==> src/rtl/ksa.sv <==
// ARC4 key-scheduling controller: permutes S[] in s_mem using the secret key.
// One iteration = read S[i], read S[j], write S[i], write S[j] (6 cycles).
module ksa #(
  parameter int KEY_BYTES = 3
) (
  input  logic                   clk,
  input  logic                   rst_n,
  input  logic                   en,
  output logic                   rdy,
  input  logic [8*KEY_BYTES-1:0] key,
  output logic [7:0]             addr,
  input  logic [7:0]             rddata,
  output logic [7:0]             wrdata,
  output logic                   wren
);

  localparam int KW = (KEY_BYTES > 1) ? $clog2(KEY_BYTES) : 1;

  typedef enum logic [2:0] {IDLE, RD_I, WT_I, RD_J, WT_J, WR_I, WR_J} state_t;

  state_t                 state, state_nx;
  logic [8*KEY_BYTES-1:0] key_q;
  logic [7:0]             i, j, si, sj;
  logic [KW-1:0]          kidx;
  logic [7:0]             j_nx;

  // Key byte k is taken big-endian: byte 0 is the most significant byte.
  function automatic logic [7:0] key_byte(input logic [8*KEY_BYTES-1:0] k,
                                          input logic [KW-1:0] idx);
    logic [8*KEY_BYTES-1:0] sh;
    sh = k >> (8 * (KEY_BYTES - 1 - int'(idx)));
    return sh[7:0];
  endfunction

  // Next j; only consumed at the end of WT_I, when rddata holds S[i].
  always_comb begin
    j_nx = j + rddata + key_byte(key_q, kidx);
  end

  // State register.
  always_ff @(posedge clk or negedge rst_n) begin
    if (!rst_n) state <= IDLE;
    else        state <= state_nx;
  end

  // Next-state logic: fixed six-state loop per iteration, exit after i==255.
  always_comb begin
    state_nx = state;
    case (state)
      IDLE:    if (en) state_nx = RD_I;
      RD_I:    state_nx = WT_I;
      WT_I:    state_nx = RD_J;
      RD_J:    state_nx = WT_J;
      WT_J:    state_nx = WR_I;
      WR_I:    state_nx = WR_J;
      WR_J:    state_nx = (i == 8'd255) ? IDLE : RD_I;
      default: state_nx = IDLE;
    endcase
  end

  // Datapath and registered outputs: each transition loads the outputs of the
  // state being entered, so addr/wrdata/wren are glitch-free register outputs.
  always_ff @(posedge clk or negedge rst_n) begin
    if (!rst_n) begin
      rdy    <= 1'b1;
      addr   <= '0;
      wrdata <= '0;
      wren   <= 1'b0;
      i      <= '0;
      j      <= '0;
      si     <= '0;
      sj     <= '0;
      kidx   <= '0;
      key_q  <= '0;
    end else begin
      case (state)
        IDLE: begin
          wren <= 1'b0;
          if (en) begin
            key_q <= key;
            i     <= '0;
            j     <= '0;
            kidx  <= '0;
            rdy   <= 1'b0;
            addr  <= '0;
          end
        end
        RD_I: begin
          addr <= i;
          wren <= 1'b0;
        end
        WT_I: begin
          si   <= rddata;
          j    <= j_nx;
          addr <= j_nx;
        end
        WT_J: begin
          sj     <= rddata;
          addr   <= i;
          wrdata <= rddata;
          wren   <= 1'b1;
        end
        WR_I: begin
          addr   <= j;
          wrdata <= si;
          wren   <= 1'b1;
        end
        WR_J: begin
          wren <= 1'b0;
          if (i == 8'd255) begin
            rdy <= 1'b1;
          end else begin
            i    <= i + 8'd1;
            addr <= i + 8'd1;
            kidx <= (kidx == KW'(KEY_BYTES - 1)) ? '0 : kidx + 1'b1;
          end
        end
        default: ;
      endcase
    end
  end

endmodule

==> config.mk <==
export PLATFORM = asap7
export DESIGN_NAME = ksa
export DESIGN_NICKNAME = d
export VERILOG_FILES = /design/src/rtl/ksa.sv
export SDC_FILE = /design/constraint.sdc
export NUM_CORES = 1
export LEC_CHECK = 0
export CAP_MARGIN = 25
export CORE_MARGIN = 0.5
export CORE_UTILIZATION = 50
export CORNER = BC
export CTS_CLUSTER_SIZE = 10
export DETAILED_ROUTE_END_ITERATION = 8
export DONT_BUFFER_PORTS = 1
export PLACE_DENSITY_LB_ADDON = 0.08
export SETUP_SLACK_MARGIN = 20.0
export SLEW_MARGIN = 20
export SYNTH_ARGS = -nofsm -noshare
export SYNTH_HDL_FRONTEND = slang
export SYNTH_SLANG_ARGS = --single-unit
==> constraint.sdc <==
# times in ps, capacitances in fF
create_clock -name clk -period 700 [get_ports clk]
set_input_delay 35 -clock clk [delete_from_list [all_inputs] [get_ports clk]]
set_output_delay 35 -clock clk [all_outputs]
set_load 0.5 [all_outputs]
Word level (Yosys, flattened, before mapping)
Index checks and enable logic that the tools add are counted.
Storage, ports and cells
  register bits after elaboration: 71
  input port bits: 35
  word-level logic and storage cells: 58
Operators by class
  $add $sub $neg: 5
  equal/unequal tests: 11
  shift operators: 1
  mux-type cells: 17
  reduce and logical (&&, ||, !) cells: 14
Operators with widths (number)
  8-bit one-hot mux with 2 select lines: 3
  8-bit one-hot mux with 5 select lines: 1
  24-bit by 32-bit right shift with 8-bit output: 1
  3-bit one-hot mux with 7 select lines: 1
  8-bit adder: 2
  8-bit two-way mux: 2
  3-bit == test, second input constant: 3
  3-bit AND reduction: 3
  8-bit by 1-bit adder with 8-bit output, second input constant: 1
  8-bit == test, second input constant: 1
  2-bit nonzero test: 4
  3-bit by 2-bit == test with 1-bit output, second input constant: 2
  2-bit two-way mux: 3
  2-bit inequality test, second input constant: 3
  5-bit nonzero test: 1
  1-bit one-hot mux with 2 select lines: 2
  2-bit one-hot mux with 2 select lines: 1
  2-bit AND reduction: 2
  2-bit OR reduction: 2
  3-bit by 1-bit == test with 1-bit output, second input constant: 1
  3-bit zero test: 1
  1-bit two-way mux: 3
  3-bit two-way mux: 1
  3-bit OR reduction: 1
  3 further kinds: 3

Depth between registers and ports, before layout
Gate-level depths: netlist (run 1).
  depth in word-level cells: 4
  mapped depth: 15

Worst setup path before layout (run 1)
OpenSTA, ideal clock, no wires.
  path type: flip-flop to flip-flop
  start point: register kidx[0]
  end point: register addr[7]
  library setup time: 14.7 ps
  data arrival time: 346.7 ps
  data required time: 685.3 ps
  slack: 338.5 ps
  stages on the path, launching flop included: 15
  path buffers: 2
  clock period less this slack: 361.5 ps
  cells stage by stage: DFFASRHQNx1 > BUFx2 > INVx1 > BUFx2 > NAND2x1 > AO32x1 > FAx1 > OR2x2 > FAx1 > INVx1 > MAJx2 > MAJx2 > AO21x1 > NOR3x1 > OA31x2
Between the ends
  word-level cells in the longest chain between the ends: 4
Ends and longest elaborated chain
  start: declaration: line 24  | logic [KW-1:0] kidx;
  start signal: assignment: line 115  | kidx <= (kidx == KW'(KEY_BYTES - 1)) ? '0 : kidx + 1'b1;
  2-bit by 2-bit subtractor with 3-bit output: line 31  | sh = k >> (8 * (KEY_BYTES - 1 - int'(idx)));
  24-bit by 32-bit right shift with 8-bit output: line 31
  8-bit adder: line 37  | j_nx = j + rddata + key_byte(key_q, kidx);
  8-bit one-hot mux with 5 select lines: line 76  | case (state)
  end signal: assignment: line 89  | addr <= i;
  end signal: assignment: line 95  | addr <= j_nx;
  end signal: assignment: line 99  | addr <= i;
  end: declaration: line 11  | output logic [7:0] addr,
Every way passes these cells.
A chain may end at the register's enable or synchronous reset.

Worst setup path after layout (run 1)
Ends and elaborated chain as after synthesis.

==> results of run 1 <==
layer usage:
metal	share of wire, %	up-vias
M7	0	-
M6	0	0
M5	2.9	0
M4	8.0	38
M3	50	259
M2	39	2425
M1	-	1599
final timing paths:
path,end,cells past startpoint
hold reg to reg,j[6],1
setup / recovery,addr[7],11
setup reg to reg,addr[7],11
min in group asynchronous,key_q[0],3
hold / removal,wrdata[2],3
max in group asynchronous,si[4],4
layout by cell type, fill, tap and decap left out, types with 5 or more instances in the layout:
cell,instances
DFFASRHQNx1,71
TIEHIx1,71
BUFx2,71
AO21x1,52
INVx1,47
NAND2x1,40
NOR2x1,37
AO32x1,17
OA21x2,12
AND3x1,11
OA211x2,11
AND2x2,10
AOI21x1,10
OR3x1,9
BUFx4,9
OR2x2,8
OAI21x1,8
FAx1,8
XNOR2x2,7
XOR2x2,5
OAI22x1,5
cells by family (layout without fill, tap and decap cells):
| group | Yosys count | in the layout | synth area share, % |
|---|---|---|---|
| AO/OA/AOI/OAI | 128 | 128 | 22.8 |
| flip-flops | 71 | 71 | 44.4 |
| XOR/XNOR | 12 | 12 | 3.17 |
| other | 1 | 71 | 0.0721 |
| buffers and inverters | 73 | 135 | 7.23 |
| AND/OR/NAND/NOR | 127 | 127 | 19.0 |
| adder cells (fa/ha/maj) | 11 | 11 | 3.34 |
critical path, cell delays in order, from the launching register on:
cell	delay (ps)
DFFASRHQNx1	73
INVx1	50
NAND2x1	16
AO32x1	24
FAx1	72
FAx1	42
INVx1	13
MAJx2	22
MAJx2	21
AO21x1	20
NOR3x1	13
OA31x2	23
cells in the mapped netlist, drive strengths merged (5+ instances only):
library cell / n / area [um2]
AND2: 11 / 1.02
AND3: 11 / 0.962
AO21: 52 / 4.55
AO32: 18 / 2.11
AOI21: 10 / 1.17
BUF: 26 / 2.33
DFFASRHQN: 71 / 26.9
FA: 8 / 1.63
INV: 47 / 2.06
NAND2: 40 / 3.50
NOR2: 39 / 3.53
OA21: 12 / 1.22
OA211: 11 / 1.28
OAI21: 8 / 0.933
OAI22: 5 / 0.729
OR2: 8 / 0.700
OR3: 11 / 1.02
XNOR2: 7 / 1.12
XOR2: 5 / 0.802
registers in the layout, summed over array words and instances, names as in the netlist:
register,flops
addr,8
j,8
rdy,1
kidx,2
state,3
wrdata,8
key_q,24
i,8
si,8
wren,1
report_power, final:
| group | switching (mW) | total [mW] | leakage [nW] | internal (mW) |
|---|---|---|---|---|
| Sequential | 0.0836 | 0.325 | 8.01 | 0.242 |
| Combinational | 0.288 | 0.627 | 24.7 | 0.340 |
| Clock | 0.0530 | 0.111 | 1.40 | 0.0580 |
| Total | 0.424 | 1.06 | 34.1 | 0.639 |
area by class of cell:
type / instances / share of cell area [%]
Multi-Input combinational cell: 278 / 41.1
Sequential cell: 71 / 37.8
Timing Repair Buffer: 72 / 8.08
Tie cell: 71 / 4.36
Tap cell: 80 / 3.27
Inverter: 47 / 2.88
Clock buffer: 14 / 2.31
Clock inverter: 2 / 0.204
==> impl_metrics.toml, run 1 <==
[critical_path]
r2r_setup_slack_ps = 295
critPathLaunch = "kidx[0]"
critPathLaunchType = "flop"
crit_type = "flop to flop"
worstPathMaxFanout = 11
rr_startpoint = "kidx[0]"
critPathCaptureType = "flop"
critPathArrivalTime_ps = 438
critPathRequiredTime_ps = 733

[grt]
gr-max-usage-layer = "M2"
grt_pass1_wl_um = 1910
grt_max_degree = 72
grt_use_m3_pct = 19.9
grt_pass1_vias = 3897
m2_usage_pct = 24.8
grtUsagem4_pct = 2.58
grt-ovfl-total = 0
grt_usage_pct = 10.2

[clock_network]
cts_tree = "done"
clock_latency_ps = 47
numCtsBuffers = 9
htreeDepth = 3
cts_hold_buffers = 63
cts_resized = 0
clock-root-buffer = "BUFx4"
clockBufferDepth = 2
clock_sink_count = 71
cts.reportedPaths.clkPinSlew_ps = 17
postCtsSetupRepairBufs = 0

[yosys]
yosys_warnings = 1
synth-seq-cells = 71
syn_area_per_cell_um2 = 0.143
synthCells = 423
syn_area_um2 = 60.7
async_flop_share_pct = 100
synthFlopType = "DFFASRHQNx1"
synth_cell_types = 39
synth_seq_area_share_pct = 44.4

[sta]
rsz0062_at_grt = "false"
post-route-period-util_pct = 57.8
setup_viol = 0
skew_ps = 2.98
tightestPinTransition_ps = 175
setup_ws_ps = 295
final.setup.tns_ps = 0
fin_crit_ps = 405
slew_headroom_pct = 45.2
holdWs_ps = 1.66
fmax_ghz = 2.47
slew_viol_final = 0
hold_violations = 0

[pwr]
vdd_drop_max_mv = 6.40
power.leakage_nw = 34.1
total_power_mw = 1.06
pwr_density_cell_mw_per_mm2 = 14900

[worst_hold_path]
hp-class = "primary input to flop"
hold_start = "rddata[2]"

[drt]
m4_length_um = 94
wl_per_cell_um = 1.86
drt_iter0_markers = 109
antenna_left = 0
drt-total-wl_um = 1180
viasPerCell = 6.80
dr.pass1.iters = 4
m2_length_um = 459
vias = 4321
drc = 0
m3_length_um = 591

[die]
die_w_um = 12.0
ios = 53
start_util_pct = 51.3
rows = 40
dieArea_um2 = 144
dieHeight_um = 12.0
core_um2 = 118

[layout]
instances_no_fill = 635
multi_input_area_um2 = 29.3
syn_to_final_growth_pct = 17.5
utilization_pct = 60.2
final_nets = 593
layout-drive-gt1-share_pct = 27.7
fillers = 642
antenna_cells = 0
stdcell_area_um2 = 71.3
seqCellArea_um2 = 26.9

[placed_design]
hpwlAfterDp_um = 805
placedInstanceArea_um2 = 63.8
routabilityCongestion = 0.560
port_buffers = 0
place_inst = 548
place_ws_ps = 298

[run]
drv_cap = 0

[run_status]
status = "complete, no violations"
No activity file was read; power rests on OpenSTA's default activity.
==> run 2: changes to the inputs <==
clock period = 382 ps   (was 700 ps; I/O delays follow)
==> run 2 against run 1 <==
Compared with the run above:
- sequential cell count is the same
- hold slack gained 0.062 ps
- global-route usage grew 0.41 points
- first-iteration DRC count shrank 22%
- clock power grew 75%
- cell count grew 6.3%
- clock skew grew 0.75 ps
- critical endpoint unchanged
- largest cell class unchanged
- largest power group unchanged
==> impl_metrics.toml, run 2 (same netlist as run 1, synthesis figures left out) <==
[die]
dieHeight_um = 12.0
ios = 53
start_util_pct = 51.3
die_w_um = 12.0
core_um2 = 118
rows = 40
dieArea_um2 = 144

[placed_design]
placedInstanceArea_um2 = 64.4
hpwlAfterDp_um = 815
routabilityCongestion = 0.556
port_buffers = 0

[clock_network]
cts_tree = "done"
htreeDepth = 3
clock_latency_ps = 47
clock-root-buffer = "BUFx4"
numCtsBuffers = 9
cts.reportedPaths.clkPinSlew_ps = 16
clockBufferDepth = 2
clock_sink_count = 71

[layout]
final_nets = 635
layout-drive-gt1-share_pct = 32.6
utilization_pct = 62.8
top_register = "key_q"
seqCellArea_um2 = 26.9
antenna_cells = 0
stdcell_area_um2 = 74.3
largest_register_ffs = 24
fillers = 642
multi_input_area_um2 = 29.3
syn_to_final_growth_pct = 22.5
most-common-layout-cells = "104 x BUFx2, 71 x DFFASRHQNx1, 71 x TIEHIx1"
mostFrequentLayoutCell = "BUFx2"

[grt]
grt_pass1_vias = 4189
grt_max_degree = 72
grt_use_m3_pct = 20.5
grtUsagem4_pct = 2.58
grt_pass1_wl_um = 2010
grt-ovfl-total = 0
gr-max-usage-layer = "M2"
grt_usage_pct = 10.6
m2_usage_pct = 26.2

[critical_path]
cp_cell_sequence = "INVx1 -> NAND2x1 -> AO32x1 -> FAx1 -> OR2x2 -> FAx1 -> INVx1 -> MAJx2 -> MAJx2 -> AO21x1 -> NOR3x1 -> OA31x2"
crit_type = "flop to flop"
rr_startpoint = "kidx[0]"
cp.depth = 12
r2r_setup_slack_ps = 31
path_buf_inv = 2
critPathCaptureType = "flop"
reg2reg_to = "addr[7]"
endpoint = "addr[7]"
worst_r2r_path_depth = 12
worstPathMaxFanout = 5
cp_top_family = "adder cells"
critical-path-slowest-cell = "FAx1"
critPathLaunch = "kidx[0]"
critPathLaunchType = "flop"
critPathArrivalTime_ps = 384
critPathRequiredTime_ps = 415
slowest_delay_ps = 61

[drt]
drc = 0
m3_length_um = 599
vias = 4454
viasPerCell = 6.60
antenna_left = 0
wl_per_cell_um = 1.79
dr.pass1.iters = 4
m4_length_um = 100
drt_iter0_markers = 85
drt-total-wl_um = 1210
m2_length_um = 474

[sta]
hold_violations = 0
slew_viol_final = 0
post-route-period-util_pct = 91.9
tightestPinTransition_ps = 133
skew_ps = 3.73
fin_crit_ps = 351
fmax_ghz = 2.85
final.setup.tns_ps = 0
slew_headroom_pct = 58.5
setup_viol = 0
rsz0062_at_grt = "false"

[run]
drv_cap = 0

[pwr]
pwr_density_cell_mw_per_mm2 = 26600
power.leakage_nw = 36.2
vdd_drop_max_mv = 12.0

[worst_hold_path]
hp-class = "primary input to flop"

[run_status]
status = "complete, no violations"
run 2: changes by cell type in the layout (fill, tap and decap cells not counted):
cell	previous run	this run
BUFx2	71	104
BUFx3	1	10
INVx3	2	0
run 2: how the worst min path moves through the flow:
stage,start,end,slack [ps],cells after the start
after floorplan,rst_n,rdy,-7,0
after global placement,rst_n,i[1],6,0
after global routing,en,j[6],0.9,4
after detailed placement,rst_n,i[1],4,0
after CTS,en,j[6],0.7,4
final,en,j[6],2,4
run 2: routing by layer:
layer	vias up	share of wire, %
M5	0	3.0
M3	239	49
M4	42	8.3
M2	2492	39
M1	1681	-
M7	-	0
M6	0	0
run 2: power breakdown:
group / leakage, nW / internal, mW / switching, mW
combinational: 26.9 / 0.652 / 0.566
sequential: 8.01 / 0.443 / 0.123
clock: 1.30 / 0.104 / 0.0907
run 2: timing repair:
item,CTS,global route
endpoints found under the setup margin,0,2
setup buffers,0,2
hold endpoints to repair,113,24
hold buffers,99,3
gates resized for setup,0,0
run 2: final cells by class:
class,instances,area share [%]
Tap cell,80,3.14
Inverter,47,2.77
Tie cell,71,4.18
Clock buffer,14,2.22
Multi-Input combinational cell,278,39.5
Sequential cell,71,36.2
Timing Repair Buffer,114,12.0
run 2: stage by stage:
| stage | hold WS [ps] | instances | setup slack (ps) | power, mW |
|---|---|---|---|---|
| 2_1_floorplan | -6.69 | 493 | 20.5 | 1.58 |
| 6_report | 1.72 | 675 | 30.9 | 1.98 |
| 5_1_grt | 0.878 | 675 | 20.7 | 2.05 |
| 3_3_place_gp | 5.85 | 555 | 40.8 | 1.65 |
| 4_1_cts | 0.715 | 668 | 26.3 | 1.96 |
| 3_5_place_dp | 3.75 | 555 | 30.8 | 1.66 |
run 2: worst register-to-register path: stages, from the launching register on:
cell         delay, ps
DFFASRHQNx1         56
INVx1               26
NAND2x1              8
AO32x1              26
FAx1                61
OR2x2               28
FAx1                22
INVx1               12
MAJx2               22
MAJx2               22
AO21x1              20
NOR3x1              13
OA31x2              22
==> run 3: changes to the inputs <==
GPL_ROUTABILITY_DRIVEN = 0   (was default)
clock period = 390 ps   (was 382 ps; I/O delays follow)
==> run 3 against run 2 <==
Compared with the run above:
- non-clock buffer count down 2
- die area is the same
- count of clock-buffer cells in the layout fell by 2
- cell count stayed put
- critical endpoint unchanged
- largest power group unchanged
==> impl_metrics.toml, run 3 (same netlist as run 1, synthesis figures left out) <==
[run_status]
status = "complete, no violations"

[drt]
antenna_left = 0
wl_per_cell_um = 1.83
viasPerCell = 6.65
drt-total-wl_um = 1240
vias = 4492
drt_iter0_markers = 115
drc = 0
dr.pass1.iters = 4

[worst_hold_path]
hold_start = "key[20]"
hp-class = "primary input to flop"

[grt]
grt-ovfl-total = 0
grt_pass1_vias = 4168
grt_max_degree = 72
grt_use_m3_pct = 21.3
grtUsagem4_pct = 2.50
grt_pass1_wl_um = 2010
gr-max-usage-layer = "M2"
m2_usage_pct = 26.2
grt_usage_pct = 10.7

[clock_network]
clockBufferDepth = 2
clock-root-buffer = "BUFx4"
clock_latency_ps = 48
htreeDepth = 3
postCtsSetupRepairBufs = 0
cts.reportedPaths.clkPinSlew_ps = 18
numCtsBuffers = 9
cts_tree = "done"
clock_sink_count = 71

[critical_path]
crit_type = "flop to flop"
critPathLaunch = "kidx[0]"
worstPathMaxFanout = 5
critPathArrivalTime_ps = 394
critPathRequiredTime_ps = 425
critPathLaunchType = "flop"
critPathCaptureType = "flop"
rr_startpoint = "kidx[0]"

[placed_design]
port_buffers = 0
hpwlAfterDp_um = 813
place_inst = 554
placedInstanceArea_um2 = 64.4

[sta]
hold_violations = 0
slew_viol_final = 0
fmax_ghz = 2.79
skew_ps = 3.68
slew_headroom_pct = 58.2
tightestPinTransition_ps = 134
fin_crit_ps = 358
final.setup.tns_ps = 0
post-route-period-util_pct = 91.9
setup_viol = 0
rsz0062_at_grt = "false"

[die]
core_um2 = 118
ios = 53
die_w_um = 12.0
dieHeight_um = 12.0
start_util_pct = 51.3
dieArea_um2 = 144
rows = 40

[run]
drv_cap = 0

[layout]
utilization_pct = 62.7
syn_to_final_growth_pct = 22.4
largest_register_ffs = 24
layout-drive-gt1-share_pct = 32.6
stdcell_area_um2 = 74.3
fillers = 612
antenna_cells = 0
final_nets = 633
instances_no_fill = 675
most-common-layout-cells = "103 x BUFx2, 71 x DFFASRHQNx1, 71 x TIEHIx1"
top_register = "key_q"
mostFrequentLayoutCell = "BUFx2"

[pwr]
pwr_density_cell_mw_per_mm2 = 26000
vdd_drop_max_mv = 11.8
power.leakage_nw = 36.1
## run 3: cell count changes in the layout (fill, tap and decap cells not counted), sizes merged
cell and change:
BUF -4, INV +4
## run 3: metal layers
layer / routed length (um) / vias to the layer above
M6: 0 / 0
M4: 90 / 30
M5: 26 / 0
M1: - / 1679
M7: 0 / -
M2: 487 / 2515
M3: 632 / 268
## run 3: layout make-up
class	instances	area, um2	share of cell area [%]
multi-input cells	278	29.3	39.5
flip-flops and latches	71	26.9	36.2
repair buffers	112	8.76	11.8
tie cells	71	3.11	4.18
well taps	80	2.33	3.14
inverters	47	2.06	2.77
clock buffers	12	1.44	1.94
clock inverters	4	0.335	0.451
## run 3: worst paths after layout
check	end	cells after the start	slack [ps]
setup reg to reg	addr[7]	11	32
hold / removal	key_q[20]	4	6
setup / recovery	addr[7]	11	32
min in group asynchronous	j[0]	4	9
max in group asynchronous	rdy	4	350
hold reg to reg	addr[6]	1	39
## run 3: metrics by stage
stage	setup slack, ps	power [mW]	hold slack (ps)
2_1_floorplan	28.5	1.54	-6.29
3_3_place_gp	48.6	1.61	5.46
3_5_place_dp	39.3	1.62	5.32
4_1_cts	36.1	1.92	4.67
5_1_grt	24.5	2.00	4.38
6_report	31.6	1.93	5.79
## run 3: what timing repair did
action,in CTS,in global routing
hold buffers,100,3
gates resized for setup,0,0
hold endpoints to repair,113,9
## run 3: worst max-delay path, cell delays in order, from the launching register on
cell and delay, ps:
DFFASRHQNx1 56, INVx1 27, NAND2x1 8, AO32x1 26, FAx1 73, FAx1 43
INVx1 12, MAJx2 22, MAJx2 22, AO21x1 20, NOR3x1 13, OA31x2 22
## run 3: where the power goes
group / switching (mW) / total (mW) / internal [mW]
logic: 0.554 / 1.18 / 0.625
clock network: 0.103 / 0.199 / 0.0956
registers: 0.120 / 0.553 / 0.433
